--- src/rtl/mdr_result_buffer_pkg.sv ---
// Shared types for the MDR result buffer: operand/result widths, the buffered
// entry layout and the occupancy state encoding.
package pkg_system_mdr;

    localparam int DW        = 16;
    localparam int BUF_DEPTH = 2;

    typedef logic [DW-1:0]   data_in_t;
    typedef logic [2*DW-1:0] result_t;

    typedef struct packed {
        result_t  result;
        data_in_t remainder;
        logic     error;
    } result_entry_t;

    // Encoding equals occupancy so the state register doubles as the count.
    typedef enum logic [1:0] {
        EMPTY = 2'd0,
        ONE   = 2'd1,
        FULL  = 2'd2
    } buf_state_e;

endpackage

--- src/rtl/mdr_result_buffer.sv ---
// Two-entry first-word-fall-through holding buffer for MDR results with
// valid/ready delivery, full backpressure and a sticky overflow flag.
//
// state | meaning
// EMPTY | no entries, o_valid low
// ONE   | one entry at the read pointer
// FULL  | both slots occupied, o_full high
module mdr_result_buffer
    import pkg_system_mdr::*;
(
    input  logic     clk,
    input  logic     rst,
    input  logic     i_clear,
    input  logic     i_load,
    input  result_t  i_result,
    input  data_in_t i_remainder,
    input  logic     i_error,
    output logic     o_full,
    output logic     o_valid,
    input  logic     i_ready,
    output result_t  o_result,
    output data_in_t o_remainder,
    output logic     o_error,
    output logic [1:0] o_count,
    output logic     o_overflow
);

    buf_state_e    state_q;
    buf_state_e    state_d;
    logic          wr_ptr;
    logic          rd_ptr;
    logic          overflow_q;
    logic          push;
    logic          pop;
    logic          drop;
    result_entry_t mem [BUF_DEPTH];
    result_entry_t head;

    always_comb begin
        pop     = (state_q != EMPTY) & i_ready;
        push    = i_load & ((state_q != FULL) | pop);
        drop    = i_load & (state_q == FULL) & ~pop;
        state_d = state_q;
        case (state_q)
            EMPTY:   if (push) state_d = ONE;
            ONE: begin
                if (push && !pop)      state_d = FULL;
                else if (pop && !push) state_d = EMPTY;
            end
            FULL:    if (pop && !push) state_d = ONE;
            default: state_d = EMPTY;
        endcase
    end

    always_ff @(posedge clk or negedge rst) begin
        if (!rst) begin
            state_q    <= EMPTY;
            wr_ptr     <= 1'b0;
            rd_ptr     <= 1'b0;
            overflow_q <= 1'b0;
        end else if (i_clear) begin
            state_q    <= EMPTY;
            wr_ptr     <= 1'b0;
            rd_ptr     <= 1'b0;
            overflow_q <= 1'b0;
        end else begin
            state_q <= state_d;
            if (push) wr_ptr <= ~wr_ptr;
            if (pop)  rd_ptr <= ~rd_ptr;
            if (drop) overflow_q <= 1'b1;
        end
    end

    // Storage is zeroed only on reset; a flush leaves stale data behind the pointers.
    always_ff @(posedge clk or negedge rst) begin
        if (!rst) begin
            for (int i = 0; i < BUF_DEPTH; i++) begin
                mem[i] <= '0;
            end
        end else if (!i_clear && push) begin
            mem[wr_ptr] <= '{result: i_result, remainder: i_remainder, error: i_error};
        end
    end

    assign head        = mem[rd_ptr];
    assign o_result    = head.result;
    assign o_remainder = head.remainder;
    assign o_error     = head.error;
    assign o_valid     = (state_q != EMPTY);
    assign o_full      = (state_q == FULL);
    assign o_count     = state_q;
    assign o_overflow  = overflow_q;

endmodule

--- config.mk ---
export PLATFORM = asap7
export DESIGN_NAME = mdr_result_buffer
export DESIGN_NICKNAME = d
export VERILOG_FILES = /design/src/rtl/mdr_result_buffer_pkg.sv /design/src/rtl/mdr_result_buffer.sv
export SDC_FILE = /design/constraint.sdc
export NUM_CORES = 1
export LEC_CHECK = 0
export ABC_CLOCK_PERIOD_IN_PS = 365
export BUFFER_PORTS_ARGS = -buffer_cell BUFx2_ASAP7_75t_R
export CAP_MARGIN = 0
export CORE_ASPECT_RATIO = 2
export CORE_MARGIN = 2
export CORE_UTILIZATION = 61
export CORNER = TC
export DETAILED_ROUTE_END_ITERATION = 10
export HOLD_SLACK_MARGIN = 10.0
export PLACE_DENSITY_LB_ADDON = 0.15
export SYNTH_ARGS = -nofsm -noshare
export SYNTH_HDL_FRONTEND = slang
export SYNTH_SLANG_ARGS = --single-unit
--- constraint.sdc ---
# times in ps, capacitances in fF
create_clock -name clk -period 365 [get_ports clk]
set_input_delay 18.25 -clock clk [delete_from_list [all_inputs] [get_ports clk]]
set_output_delay 18.25 -clock clk [all_outputs]
set_load 1 [all_outputs]
--- asap7_excerpts/config.mk ---
# From asap7/config.mk (excerpt)
# The design's config.mk overrides what is set with ?=.
export DONT_USE_CELLS          = *x1p*_ASAP7* *xp*_ASAP7*
export DONT_USE_CELLS          += SDF* ICG*
export IO_PLACER_H             ?= M4
export IO_PLACER_V             ?= M5
export PLACE_DENSITY ?= 0.60
export MIN_ROUTING_LAYER       ?= M2
export MIN_CLK_ROUTING_LAYER   ?= M4
export MAX_ROUTING_LAYER       ?= M7
--- asap7_excerpts/tech.lef ---
# From asap7/lef/asap7_tech_1x_201209.lef (excerpt)
LAYER M1
  TYPE ROUTING ;
  DIRECTION VERTICAL ;
  PITCH 0.036 ;
  WIDTH 0.018 ;
END M1
LAYER M2
  TYPE ROUTING ;
  DIRECTION HORIZONTAL ;
  WIDTH 0.018 ;
  PITCH 0.045 0.036 ;
END M2
LAYER M3
  TYPE ROUTING ;
  DIRECTION VERTICAL ;
  PITCH 0.036 ;
  WIDTH 0.018 ;
END M3
LAYER M4
  TYPE ROUTING ;
  DIRECTION HORIZONTAL ;
  PITCH 0.048 ;
  WIDTH 0.024 ;
END M4
LAYER M5
  TYPE ROUTING ;
  DIRECTION VERTICAL ;
  PITCH 0.048 ;
  WIDTH 0.024 ;
END M5
LAYER M6
  TYPE ROUTING ;
  DIRECTION HORIZONTAL ;
  PITCH 0.064 ;
  WIDTH 0.032 ;
END M6
LAYER M7
  TYPE ROUTING ;
  DIRECTION VERTICAL ;
  PITCH 0.064 ;
  WIDTH 0.032 ;
  TYPE ROUTING ;
  DIRECTION VERTICAL ;
END M7
# From asap7/lef/asap7sc7p5t_28_R_1x_220121a.lef (excerpt)
SITE asap7sc7p5t
  CLASS CORE ;
  SIZE 0.054 BY 0.270 ;
END asap7sc7p5t
--- asap7_excerpts/setRC.tcl ---
# From asap7/setRC.tcl (excerpt)
# kohm/um and fF/um, for estimates until the routed wires are extracted.
set_layer_rc -layer M2 -resistance 4.62311E-02 -capacitance 1.84542E-01
set_layer_rc -layer M3 -resistance 3.63251E-02 -capacitance 1.53955E-01
set_layer_rc -layer M4 -resistance 2.03083E-02 -capacitance 1.89434E-01
set_layer_rc -layer M5 -resistance 1.93005E-02 -capacitance 1.71593E-01
set_layer_rc -layer M6 -resistance 1.18619E-02 -capacitance 1.76146E-01
set_layer_rc -layer M7 -resistance 1.25311E-02 -capacitance 1.47030E-01
set_wire_rc -signal -resistance 3.23151E-02 -capacitance 1.73323E-01
set_wire_rc -clock -resistance 5.13971E-02 -capacitance 1.44549E-01
--- asap7_excerpts/cells.lib ---
/* Excerpt of the cell library that the flow read, with its values unchanged. Cells: for some kinds
   of gate, the type with the most total area after synthesis of run 1. It also covers part of the
   worst setup path after layout of run 1. Delay tables are given for some arcs of that path, cut to
   the rows and columns near its slews and loads. Of an arc's conditions, only those that set its
   delay on the path are kept. The other tables are samples, cut to their first index points. All
   files have the units and conditions of the first. Everything else is left out. */
/* asap7/lib/NLDM/asap7sc7p5t_AO_RVT_TT_nldm_211120.lib.gz */
library (asap7sc7p5t_AO_RVT_TT_nldm_211120) {
  delay_model : table_lookup;
  capacitive_load_unit (1,ff);
  leakage_power_unit : "1pW";
  time_unit : "1ps";
  voltage_unit : "1V";
  nom_temperature : 25;
  nom_voltage : 0.7;
  operating_conditions (PVT_0P7V_25C) {
    process : 1;
    temperature : 25;
    voltage : 0.7;
  }
  power_lut_template (power_template_7x7_x1) {
    variable_1 : input_transition_time;
    variable_2 : total_output_net_capacitance;
  }
  cell (AOI21x1_ASAP7_75t_R) {
    area : 0.11664;
    leakage_power () {
      value : 126.959;
    }
    pin (Y) {
      direction : output;
      function : "(!A1 * !B) + (!A2 * !B)";
      max_capacitance : 23.04;
      internal_power () {
        related_pin : "B";
        when : "(!A1 * !A2)";
        rise_power (power_template_7x7_x1) {
          index_1 ("5, 10");
          index_2 ("0.36, 0.72, 1.44");
          values ( \
            "0.253657, 0.257604, 0.26242", \
            "0.247912, 0.252821, 0.257262" \
          );
        }
      }
    }
    pin (A1) {
      direction : input;
      capacitance : 1.11252;
    }
    pin (A2) {
      direction : input;
      capacitance : 0.963289;
    }
    pin (B) {
      direction : input;
      capacitance : 1.13437;
    }
  }
}
/* asap7/lib/NLDM/asap7sc7p5t_INVBUF_RVT_TT_nldm_220122.lib.gz */
library (asap7sc7p5t_INVBUF_RVT_TT_nldm_211120) {
  lu_table_template (delay_template_7x7_x1) {
    variable_1 : input_net_transition;
    variable_2 : total_output_net_capacitance;
  }
  cell (BUFx2_ASAP7_75t_R) {
    area : 0.0729;
    leakage_power () {
      value : 136.426;
    }
    pin (Y) {
      direction : output;
      function : "A";
      max_capacitance : 92.16;
      timing () {
        related_pin : "A";
        timing_sense : positive_unate;
        timing_type : combinational;
        cell_rise (delay_template_7x7_x1) {
          index_1 ("5, 10, 20");
          index_2 ("1.44, 2.88");
          values ( \
            "17.1391, 20.4947", \
            "18.9382, 22.2233", \
            "22.2077, 25.515" \
          );
        }
      }
    }
    pin (A) {
      direction : input;
      capacitance : 0.534279;
    }
  }
}
/* asap7/lib/NLDM/asap7sc7p5t_OA_RVT_TT_nldm_211120.lib.gz */
library (asap7sc7p5t_OA_RVT_TT_nldm_211120) {
  lu_table_template (delay_template_7x7_x1) {
    variable_1 : input_net_transition;
    variable_2 : total_output_net_capacitance;
  }
  cell (OA21x2_ASAP7_75t_R) {
    area : 0.10206;
    leakage_power () {
      value : 177.822;
    }
    pin (Y) {
      direction : output;
      function : "(A1 * B) + (A2 * B)";
      max_capacitance : 92.16;
      timing () {
        related_pin : "B";
        timing_sense : positive_unate;
        timing_type : combinational;
        when : "(A1 * !A2)";
        cell_rise (delay_template_7x7_x1) {
          index_1 ("20, 40");
          index_2 ("1.44, 2.88, 5.76");
          values ( \
            "25.2324, 28.9025, 35.2839", \
            "29.2952, 33.0099, 39.4472" \
          );
        }
      }
    }
    pin (A1) {
      direction : input;
      capacitance : 0.554684;
    }
    pin (A2) {
      direction : input;
      capacitance : 0.584891;
    }
    pin (B) {
      direction : input;
      capacitance : 0.572654;
    }
  }
}
/* asap7/lib/NLDM/asap7sc7p5t_SEQ_RVT_TT_nldm_220123.lib */
library (asap7sc7p5t_SEQ_RVT_TT_nldm_220123) {
  lu_table_template (delay_template_7x7) {
    variable_1 : input_net_transition;
    variable_2 : total_output_net_capacitance;
  }
  power_lut_template (passive_power_template_7x1) {
    variable_1 : input_transition_time;
  }
  cell (DFFASRHQNx1_ASAP7_75t_R) {
    area : 0.37908;
    leakage_power () {
      value : 288.555;
    }
    pin (QN) {
      direction : output;
      function : "IQN";
      max_capacitance : 46.08;
      timing () {
        related_pin : "CLK";
        timing_sense : non_unate;
        timing_type : rising_edge;
        cell_fall (delay_template_7x7) {
          index_1 ("10, 20, 40, 80");
          index_2 ("0.72, 1.44");
          values ( \
            "54.0278, 59.8579", \
            "57.3852, 63.2169", \
            "63.0432, 68.8819", \
            "71.2421, 77.1001" \
          );
        }
      }
    }
    pin (CLK) {
      direction : input;
      capacitance : 0.462899;
      internal_power () {
        when : "(!D * !RESETN * !SETN * !QN)";
        rise_power (passive_power_template_7x1) {
          index_1 ("5, 10, 20");
          values ( \
            "0.267014, 0.264108, 0.259228" \
          );
        }
      }
    }
    pin (D) {
      direction : input;
      capacitance : 0.561679;
    }
    pin (RESETN) {
      direction : input;
      capacitance : 0.73979;
    }
    pin (SETN) {
      direction : input;
      capacitance : 1.07945;
    }
    ff (IQN,IQNN) {
      clear : "!SETN";
      clocked_on : "CLK";
      next_state : "!D";
      preset : "!RESETN";
    }
  }
}
/* asap7/lib/NLDM/asap7sc7p5t_SIMPLE_RVT_TT_nldm_211120.lib.gz */
library (asap7sc7p5t_SIMPLE_RVT_TT_nldm_211120) {
  lu_table_template (delay_template_7x7_x1) {
    variable_1 : input_net_transition;
    variable_2 : total_output_net_capacitance;
  }
  cell (NAND2x1_ASAP7_75t_R) {
    area : 0.08748;
    leakage_power () {
      value : 91.2355;
    }
    pin (Y) {
      direction : output;
      function : "(!A) + (!B)";
      max_capacitance : 46.08;
      timing () {
        related_pin : "A";
        timing_sense : negative_unate;
        timing_type : combinational;
        cell_rise (delay_template_7x7_x1) {
          index_1 ("80, 160");
          index_2 ("0.72, 1.44");
          values ( \
            "29.1912, 34.8475", \
            "40.4332, 48.1528" \
          );
        }
      }
    }
    pin (A) {
      direction : input;
      capacitance : 0.990183;
    }
    pin (B) {
      direction : input;
      capacitance : 0.990331;
    }
  }
}
Use of the excerpt's cells after synthesis of run 1
instances and area
  library cell                   count  area of all instances (um^2)
  DFFASRHQNx1                    103    39.045
  AOI21x1                        99     11.547
  OA21x2                         53     5.409
  NAND2x1                        50     4.374
  BUFx2                          34     2.479
  types not in the excerpt (17)  184    14.493
  all cells                      523    77.347

Worst setup path after layout of run 1, arc by arc
Loads are pin plus wire capacitance. Wire resistance can move a delay away from a plain table lookup.

launch
  kind = register to output
  launch clock arrival = 64.8 ps

arc by arc
  library cell  pins       edges         wire delay to the input (ps)  input transition (ps)  fanout  output load (fF)  cell delay (ps)  arrival at the output (ps)
  DFFASRHQNx1   CLK -> QN  rise -> fall  0.0                           28.2                   1       1.34              64.7             129.5
  BUFx6f        A -> Y     fall -> fall  0.1                           26.7                   100     90.90             61.7             191.3
  NAND2x1       A -> Y     fall -> rise  33.9                          158.5                  1       0.66              39.5             264.7
  OA21x2        B -> Y     rise -> rise  0.1                           39.1                   1       0.72              27.3             292.0
  BUFx2         A -> Y     rise -> rise  0.1                           14.2                   1       1.38              20.1             312.2

end of the path
  arrival time = 312.4 ps
  required time = 346.8 ps
  slack = 34.4 ps

==> results.json, run 1 <==
{
  "crit_slowest_cell": "DFFASRHQNx1",
  "final_cell_mix": "BUFx2 (316), DFFASRHQNx1 (103), TIEHIx1 (103)",
  "crit_path_max_incr_delay_ps": 65,
  "wl_per_cell_um": 1.93,
  "synth_seq_cells": 103,
  "swShare": 0.333,
  "cts_tree": "done",
  "area_delta_synth_final_pct": 38.8,
  "syn-cell-area_sq_um": 77.3,
  "ant_nets": 0,
  "mostFrequentLayoutCell": "BUFx2",
  "initial_core_util": 0.626,
  "clockPowerShare": 0.181,
  "irDropWorstVdd_mv": 2.95,
  "yosysWarningCount": 1,
  "final_net_count": 969,
  "antenna_cells": 0,
  "worstPathArrival_ps": 312,
  "htreeDepth": 3,
  "clk_latency_ps": 67,
  "vias": 6594,
  "grt_pass1_vias": 6267,
  "clock_skew_ps": 5.80,
  "seq_power_share": 0.431,
  "critical-path-top-delay-family": "buffers and inverters",
  "clock_sinks": 103,
  "min_path_type": "in -> async",
  "drt-pass1-iter-count": 4,
  "relSlewSlack": 0.423,
  "cts_resized": 0,
  "p_int_w": 0.000734,
  "grt_util_all_layers": 0.0987,
  "power.density_nw_per_um2": 10300,
  "drtIter0Drc": 165,
  "cp_cell_sequence": "BUFx6f -> NAND2x1 -> OA21x2 -> BUFx2",
  "core.rowCount": 58,
  "grt_overflow_total": 0,
  "routed_wirelength_um": 2000,
  "cp-start-kind": "flop",
  "setup_slack_ps": 34.4,
  "setup_violations": 0,
  "tightest_slew_ps": 184,
  "portBuffers": 107,
  "period_minus_slack_ps": 331,
  "hpwl_um": 1180,
  "gp_congestion": 0.558,
  "coreArea_sq_um": 123,
  "required_ps": 347,
  "hold_viol_final": 0,
  "io_pins": 108,
  "cts_root_buf": "BUFx4",
  "synthDistinctLibCells": 22,
  "fin_tns_setup_ps": 0,
  "critical_path.max_fanout": 100,
  "path_class": "reg -> out",
  "numCtsBuffers": 9,
  "cts.clk_slew.worst_paths_ps": 30,
  "finalCritPeriodShare": 0.906,
  "combPwrFrac": 0.388,
  "grt_max_degree": 101,
  "end_kind": "output port",
  "switching_power_w": 0.000367,
  "drive_gt1_frac": 0.447,
  "p_leak_nw": 68.5,
  "status": "complete, no violations",
  "path_buf_inv": 2,
  "clockBufferDepth": 2,
  "die_w_um": 12.0,
  "yosysSeqAreaShare": 0.505,
  "rsz0062_at_grt": "no",
  "syn-instance-count": 523,
  "maxSlewViolCount": 0,
  "die_h_um": 19.9,
  "viasPerCell": 6.36,
  "clock.fmax_mhz": 3020,
  "syn_area_per_cell_sq_um": 0.148,
  "die_area_sq_um": 238,
  "fillers": 488,
  "max_cap_violations": 0,
  "preCtsSetupSlack_ps": 85.5,
  "grt_pass1_wl_um": 3050,
  "drc": 0
}
## flip-flops by register name, summed over array words and instances, names as in the netlist
name        flops
o_overflow      1
o_count         2
wr_ptr          1
mem            98
rd_ptr          1
## routing by layer
layer / vias to the layer above / wire, um / track usage
M5: 4 / 75 / 0.0296
M7: - / 4 / 0.000954
M1: 2416 / - / -
M4: 83 / 222 / 0.0289
M2: 3542 / 555 / 0.188
M3: 545 / 1130 / 0.228
M6: 4 / 2 / 0.00107
## per-stage QoR
step / util / area [sq um] / cells / hold slack, ps / total power (W)
2_1_floorplan: - / 81.8 / 625 / -2.91 / 0.000740
3_3_place_gp: 0.731 / 90.3 / 812 / 30.1 / 0.000823
3_5_place_dp: 0.731 / 90.3 / 812 / 31.0 / 0.000833
4_1_cts: 0.845 / 104 / 994 / -27.6 / 0.00108
5_1_grt: 0.870 / 107 / 1036 / 14.0 / 0.00114
6_report: 0.870 / 107 / 1036 / 14.9 / 0.00110
## worst reg2reg max path, stage by stage (launching register included)
cell and delay (ps):
DFFASRHQNx1 81, INVx2 20, OR3x1 59, BUFx6f 46
AOI21x1 58, AO21x1 22, BUFx2 20
## what timing repair did
action                    4_1_cts  5_1_grt
setup buffers                   0        0
hold buffers                  166       42
hold endpoints to repair      129       27
## Yosys cell counts, drive strengths merged
cell       count  area share
DFFASRHQN    103        0.50
AO21          99        0.11
AOI21         99        0.15
INV           56       0.032
OA21          53       0.070
NAND2         50       0.057
BUF           45       0.049
AND2           6      0.0083
AND3           4      0.0045
OR3            2      0.0023
AND4           1      0.0013
AO32           1      0.0015
OA31           1      0.0028
OAI21          1      0.0015
TIEHI          1     0.00057
XNOR2          1      0.0021
## cells by family (layout without fill, tap and decap cells)
group	after synthesis	after routing	synth area share
other	1	103	0.000566
AO/OA/AOI/OAI	254	254	0.339
AND/OR/NAND/NOR	63	63	0.0730
XOR/XNOR	1	1	0.00207
flip-flops	103	103	0.505
buffers and inverters	101	396	0.0811
## power by group through the flow
stage	Clock (W)	Combinational, W	Sequential, W
floorplan	0	0.000266	0.000474
detailed placement	0	0.000349	0.000483
global route	0.000207	0.000449	0.000480
global placement	0	0.000343	0.000480
finish	0.000200	0.000427	0.000475
CTS	0.000197	0.000408	0.000474
## final timing paths
| check | cells after the start | to | slack (ps) | startpoint |
|---|---|---|---|---|
| max in group asynchronous | 5 | mem[43] | 296 | rst |
| setup / recovery | 4 | o_remainder[5] | 34 | rd_ptr |
| hold / removal | 5 | mem[53] | 15 | rst |
| setup reg to reg | 6 | mem[26] | 43 | o_count[0] |
| min in group clk | 4 | rd_ptr | 17 | i_ready |
| hold reg to reg | 2 | mem[4] | 71 | mem[4] |
## cell type report
class                      count  area (sq um)  area share
multi-input combinational    318          32.0       0.298
clock buffer                  15          1.82      0.0170
timing repair buffer         324          24.1       0.224
clock inverter                 1        0.0875    0.000815
sequential                   103          39.0       0.364
tie                          103          4.51      0.0420
inverter                      56          2.48      0.0231
tap                          116          3.38      0.0315
No activity file was read; power rests on OpenSTA's default activity.
==> run 2: changes to the inputs <==
- ABC_CLOCK_PERIOD_IN_PS: 365 -> 370
- CORE_UTILIZATION: 61 -> 57
- clock period: 365 -> 370 ps (I/O delays scaled with it)
==> run 2 against run 1 <==
Against the previous run:
- worst hold slack worse by 1.0 ps
- flip-flop and latch count stayed put
- non-clock buffer count is 3 higher
- clock power is 8% lower
- power is 3.0% lower
- critical path depth stayed put
- sequential share of layout area hardly changed
- sequential power is 1% lower
- final cell count is 0.68% higher
- via count is 1.3% lower
- count of clock-buffer cells in the layout is 3 lower
==> results.json, run 2 (synthesis gave the netlist of run 1 again) <==
{
  "maxSlewViolCount": 0,
  "initial_core_util": 0.586,
  "clk_latency_ps": 67,
  "reg2reg_depth": 6,
  "irDropWorstVdd_mv": 3.09,
  "viasPerCell": 6.24,
  "layoutNonFillerInstCount": 1043,
  "wl_m4_um": 192,
  "core.rowCount": 60,
  "tightest_slew_ps": 228,
  "fin_tns_setup_ps": 0,
  "dp_cells": 818,
  "min_path_type": "in -> reg",
  "end_kind": "output port",
  "wl_m2_um": 584,
  "ant_nets": 0,
  "final_net_count": 972,
  "clock.fmax_mhz": 2920,
  "grt_overflow_total": 0,
  "htreeDepth": 3,
  "clockBufferDepth": 2,
  "numCtsBuffers": 9,
  "cts_root_buf": "BUFx4",
  "drtIter0Drc": 227,
  "final_cell_mix": "BUFx2 (316), DFFASRHQNx1 (103), TIEHIx1 (103)",
  "mostFrequentLayoutCell": "BUFx2",
  "period_minus_slack_ps": 343,
  "relSlewSlack": 0.289,
  "clock_sinks": 103,
  "hold_slack_ps": 13.9,
  "wl_m3_um": 1080,
  "grt_max_degree": 89,
  "grt_util_all_layers": 0.0915,
  "rsz0062_at_grt": "no",
  "critical_path.max_fanout": 88,
  "cts.clk_slew.worst_paths_ps": 29,
  "gp_congestion": 0.558,
  "max_cap_violations": 0,
  "p_leak_nw": 68.2,
  "cts_tree": "done",
  "io_pins": 108,
  "vias": 6507,
  "drt-pass1-iter-count": 4,
  "fillers": 571,
  "die_area_sq_um": 250,
  "worstPathArrival_ps": 324,
  "drive_gt1_frac": 0.449,
  "cts_resized": 0,
  "cp-start-kind": "flop",
  "hold_viol_final": 0,
  "largest_register": "mem",
  "grt_pass1_vias": 6208,
  "hold_depth": 4,
  "coreArea_sq_um": 132,
  "ctsHoldBuffers": 168,
  "status": "complete, no violations",
  "portBuffers": 107,
  "total_power_w": 0.00107,
  "die_h_um": 20.5,
  "routed_wirelength_um": 1950,
  "wl_per_cell_um": 1.87,
  "area_delta_synth_final_pct": 38.9,
  "antenna_cells": 0,
  "grt_pass1_wl_um": 3000,
  "drc": 0,
  "finalCritPeriodShare": 0.926,
  "hpwl_um": 1210,
  "postCtsSetupBuffers": 0,
  "clock_skew_ps": 4.78,
  "path_class": "reg -> out",
  "setup_violations": 0,
  "required_ps": 352,
  "largest_reg_flops": 98,
  "die_w_um": 12.2,
  "power.density_nw_per_um2": 9940
}
## run 2: stage by stage
stage          area, sq um  utilization  setup WS (ps)
3_3_place_gp          90.5        0.685            102
3_5_place_dp          90.5        0.685           96.3
4_1_cts                104        0.791           52.9
6_report               107        0.813           27.4
5_1_grt                107        0.813           25.7
2_1_floorplan         81.8            -            130
## run 2: final timing paths
check,end,slack (ps),from
max,o_remainder[7],27,rd_ptr
min,o_overflow,14,i_load
max reg2reg,mem[68],67,o_count[0]
min reg2reg,o_overflow,71,o_overflow
max in group asynchronous,mem[94],259,rst
min in group asynchronous,mem[19],15,rst
## run 2: worst max-delay path, cell delays in order, from the launching register on
cell and delay, ps:
DFFASRHQNx1 69, BUFx6f 40, NAND2x1 43, OA21x2 29, BUFx2 21
## run 2: report_power, final
group	leakage (nW)	switching [W]	internal, W
clock network	2.07	0.000111	0.0000723
registers	17.6	0.0000732	0.000394
logic	48.5	0.000179	0.000238
## run 2: final cells by class
type                       instances  area (sq um)  area share
tap                              120          3.50      0.0326
multi-input combinational        318          32.0       0.298
tie                              103          4.51      0.0419
sequential                       103          39.0       0.364
clock buffer                      12          1.37      0.0128
clock inverter                     4         0.335     0.00312
timing repair buffer             327          24.2       0.225
inverter                          56          2.48      0.0231
## run 2: layer usage
metal | vias up | track usage | part of all wire
M1 | 2422 | - | -
M2 | 3526 | 0.173 | 0.30
M4 | 83 | 0.0281 | 0.099
M6 | 0 | 0 | 0
M7 | - | 0 | 0
M3 | 476 | 0.208 | 0.55
M5 | 0 | 0.0329 | 0.049
==> run 3: changes to the inputs <==
- ABC_AREA: not set -> 1
==> run 3 against run 2 <==
Against the previous run:
- count of clock-buffer cells in the layout shrank 1
- sequential power is 4.3% lower
- largest power group is now combinational logic
- worst hold slack lost 0.43 ps
- wire length decreased by 3.4%
- critical path depth rose by 3
- setup slack improved by 12 ps
- clock power shrank 2%
- final cell count is 3.7% lower
==> results.json, run 3 <==
{
  "status": "complete, no violations",
  "timing.critical_path.mode_cell": "OAI21x1",
  "portBuffers": 107,
  "final_cell_mix": "BUFx2 (269), OAI21x1 (104), DFFASRHQNx1 (103), TIEHIx1 (103), AO21x1 (99)",
  "worstPathArrival_ps": 378,
  "synth_top_area_frac": 0.494,
  "yosysSeqAreaShare": 0.494,
  "cp_cell_sequence": "INVx5 -> NAND2x2 -> OAI21x1 -> INVx3 -> BUFx3 -> AO21x1 -> OAI21x1",
  "grt_util_all_layers": 0.0904,
  "die_h_um": 20.6,
  "critical-path-top-delay-family": "buffers and inverters",
  "fin_tns_setup_ps": 0,
  "irDropWorstVdd_mv": 4.28,
  "ant_nets": 0,
  "syn_area_per_cell_sq_um": 0.150,
  "tightest_slew_ps": 271,
  "cts_root_buf": "BUFx4",
  "io_pins": 108,
  "area_delta_synth_final_pct": 33.3,
  "syn-cell-area_sq_um": 79.0,
  "clock_sinks": 103,
  "yosys.area.top_type": "DFFASRHQNx1",
  "die_w_um": 12.3,
  "antenna_cells": 0,
  "vias": 6299,
  "async_reset_ff_frac": 1.00,
  "grt_max_degree": 67,
  "cp-start-kind": "flop",
  "path_buf_inv": 3,
  "wl_m3_um": 1050,
  "largest_register": "mem",
  "gp_congestion": 0.538,
  "drtIter0Drc": 177,
  "drive_gt1_frac": 0.401,
  "total_power_w": 0.00110,
  "cts.clk_slew.worst_paths_ps": 32,
  "required_ps": 418,
  "busiest_layer": "M3",
  "initial_core_util": 0.580,
  "crit_path_max_incr_delay_ps": 90,
  "cts_tree": "done",
  "final_net_count": 931,
  "hpwl_um": 1200,
  "clock_skew_ps": 4.80,
  "viasPerCell": 6.27,
  "die_area_sq_um": 254,
  "numCtsBuffers": 9,
  "min_path_type": "in -> reg",
  "yosysMostFrequentCell": "OAI21x1",
  "largest_reg_flops": 98,
  "grt_pass1_wl_um": 3030,
  "synth_commonest_cells": "OAI21x1 (104), DFFASRHQNx1 (103), AO21x1 (99)",
  "htreeDepth": 3,
  "syn-instance-count": 526,
  "maxSlewViolCount": 0,
  "hold_viol_final": 0,
  "clock.fmax_mhz": 3030,
  "relSlewSlack": 0.152,
  "path_class": "reg -> reg",
  "grt_use_m4": 0.0246,
  "clk_latency_ps": 67,
  "setup_violations": 0,
  "routed_wirelength_um": 1880,
  "synth.area.top_cells": "DFFASRHQNx1 (49%), OAI21x1 (15%), AO21x1 (11%)",
  "coreArea_sq_um": 136,
  "synth_ff_type": "DFFASRHQNx1",
  "period_minus_slack_ps": 331,
  "synth_seq_cells": 103,
  "grt_util_m2": 0.176,
  "critical_path.max_fanout": 66,
  "gr-usage-m3": 0.207,
  "grt_pass1_vias": 6274,
  "synthDistinctLibCells": 22,
  "end_kind": "flop",
  "preCtsSetupSlack_ps": 55.1,
  "core.rowCount": 61,
  "clockBufferDepth": 2,
  "rsz0062_at_grt": "no",
  "yosysWarningCount": 1,
  "wl_m2_um": 567,
  "wl_m4_um": 194,
  "drt-pass1-iter-count": 2,
  "drc": 0,
  "power.density_nw_per_um2": 10500,
  "grt_overflow_total": 0,
  "finalCritPeriodShare": 0.893,
  "setup_slack_ps": 39.4,
  "max_cap_violations": 0,
  "crit_slowest_cell": "DFFASRHQNx1",
  "mostFrequentLayoutCell": "BUFx2",
  "p_leak_nw": 65.9,
  "wl_per_cell_um": 1.88
}
-- run 3: cell types whose count changed in the layout (fill, tap and decap cells not counted), sizes merged, moves of 3 or more --
cell and change:
BUF -47, AOI21 -48, AND2 +44, OA21 -53
OAI21 +103, AND3 -4, INV +3, NAND2 -42
NOR2 +4
-- run 3: path summary, 6_finish.rpt --
check | start | end | slack [ps] | cells after the start
max in group asynchronous | rst | mem[32] | 225 | 6
max reg2reg | o_count[1] | mem[57] | 39 | 7
min reg2reg | mem[94] | mem[94] | 66 | 2
max | o_count[1] | mem[57] | 39 | 7
min | i_result[28] | mem[45] | 13 | 6
min in group asynchronous | rst | mem[23] | 26 | 6
-- run 3: cell families after synthesis --
| logic type | synth area share |
|---|---|
| AND/OR/NAND/NOR | 0.0777 |
| AO/OA/AOI/OAI | 0.339 |
| buffers and inverters | 0.0886 |
| other | 0.000554 |
| flip-flops | 0.494 |
-- run 3: final cells by class --
cell class | instances | area, sq um
repair buffers | 281 | 20.9
fillers | 675 | 30.8
multi-input cells | 321 | 32.9
flip-flops and latches | 103 | 39.0
inverters | 58 | 2.67
clock buffers | 11 | 1.17
clock inverters | 5 | 0.510
well taps | 122 | 3.56
tie cells | 103 | 4.51
-- run 3: metal layers --
| layer | up-vias | part of all wire |
|---|---|---|
| M7 | - | 0 |
| M6 | 0 | 0 |
| M5 | 2 | 0.040 |
| M4 | 73 | 0.10 |
| M3 | 407 | 0.56 |
| M2 | 3478 | 0.30 |
| M1 | 2339 | - |
-- run 3: through the flow --
stage | instance area (sq um) | instances | util | hold slack (ps)
2_1_floorplan | 83.4 | 628 | - | -2.66
3_3_place_gp | 91.8 | 826 | 0.674 | 44.4
3_5_place_dp | 91.8 | 826 | 0.674 | 45.9
4_1_cts | 105 | 1003 | 0.773 | 11.4
5_1_grt | 105 | 1004 | 0.773 | 10.2
6_report | 105 | 1004 | 0.773 | 13.5
-- run 3: worst reg2reg max path: cells and delay by family (launching register included) --
kind                   cells  stage delay, ps
flip-flops                 1              90
AND/OR/NAND/NOR            1              15
buffers and inverters      3              96
AO/OA/AOI/OAI              3             110
-- run 3: report_power, final --
group | switching [W] | internal (W) | leakage [nW] | total, W
logic | 0.000242 | 0.000235 | 46.2 | 0.000476
clock network | 0.000116 | 0.0000643 | 2.02 | 0.000180
registers | 0.0000561 | 0.000392 | 17.6 | 0.000448
total | 0.000414 | 0.000691 | 65.9 | 0.00110
-- run 3: repair_timing --
| action | in CTS | in global routing |
|---|---|---|
| hold buffers | 161 | 1 |
| setup buffers | 0 | 0 |
| resized for setup | 0 | 0 |
| endpoints found under the hold margin | 157 | 2 |
| endpoints found under the setup margin | 0 | 0 |
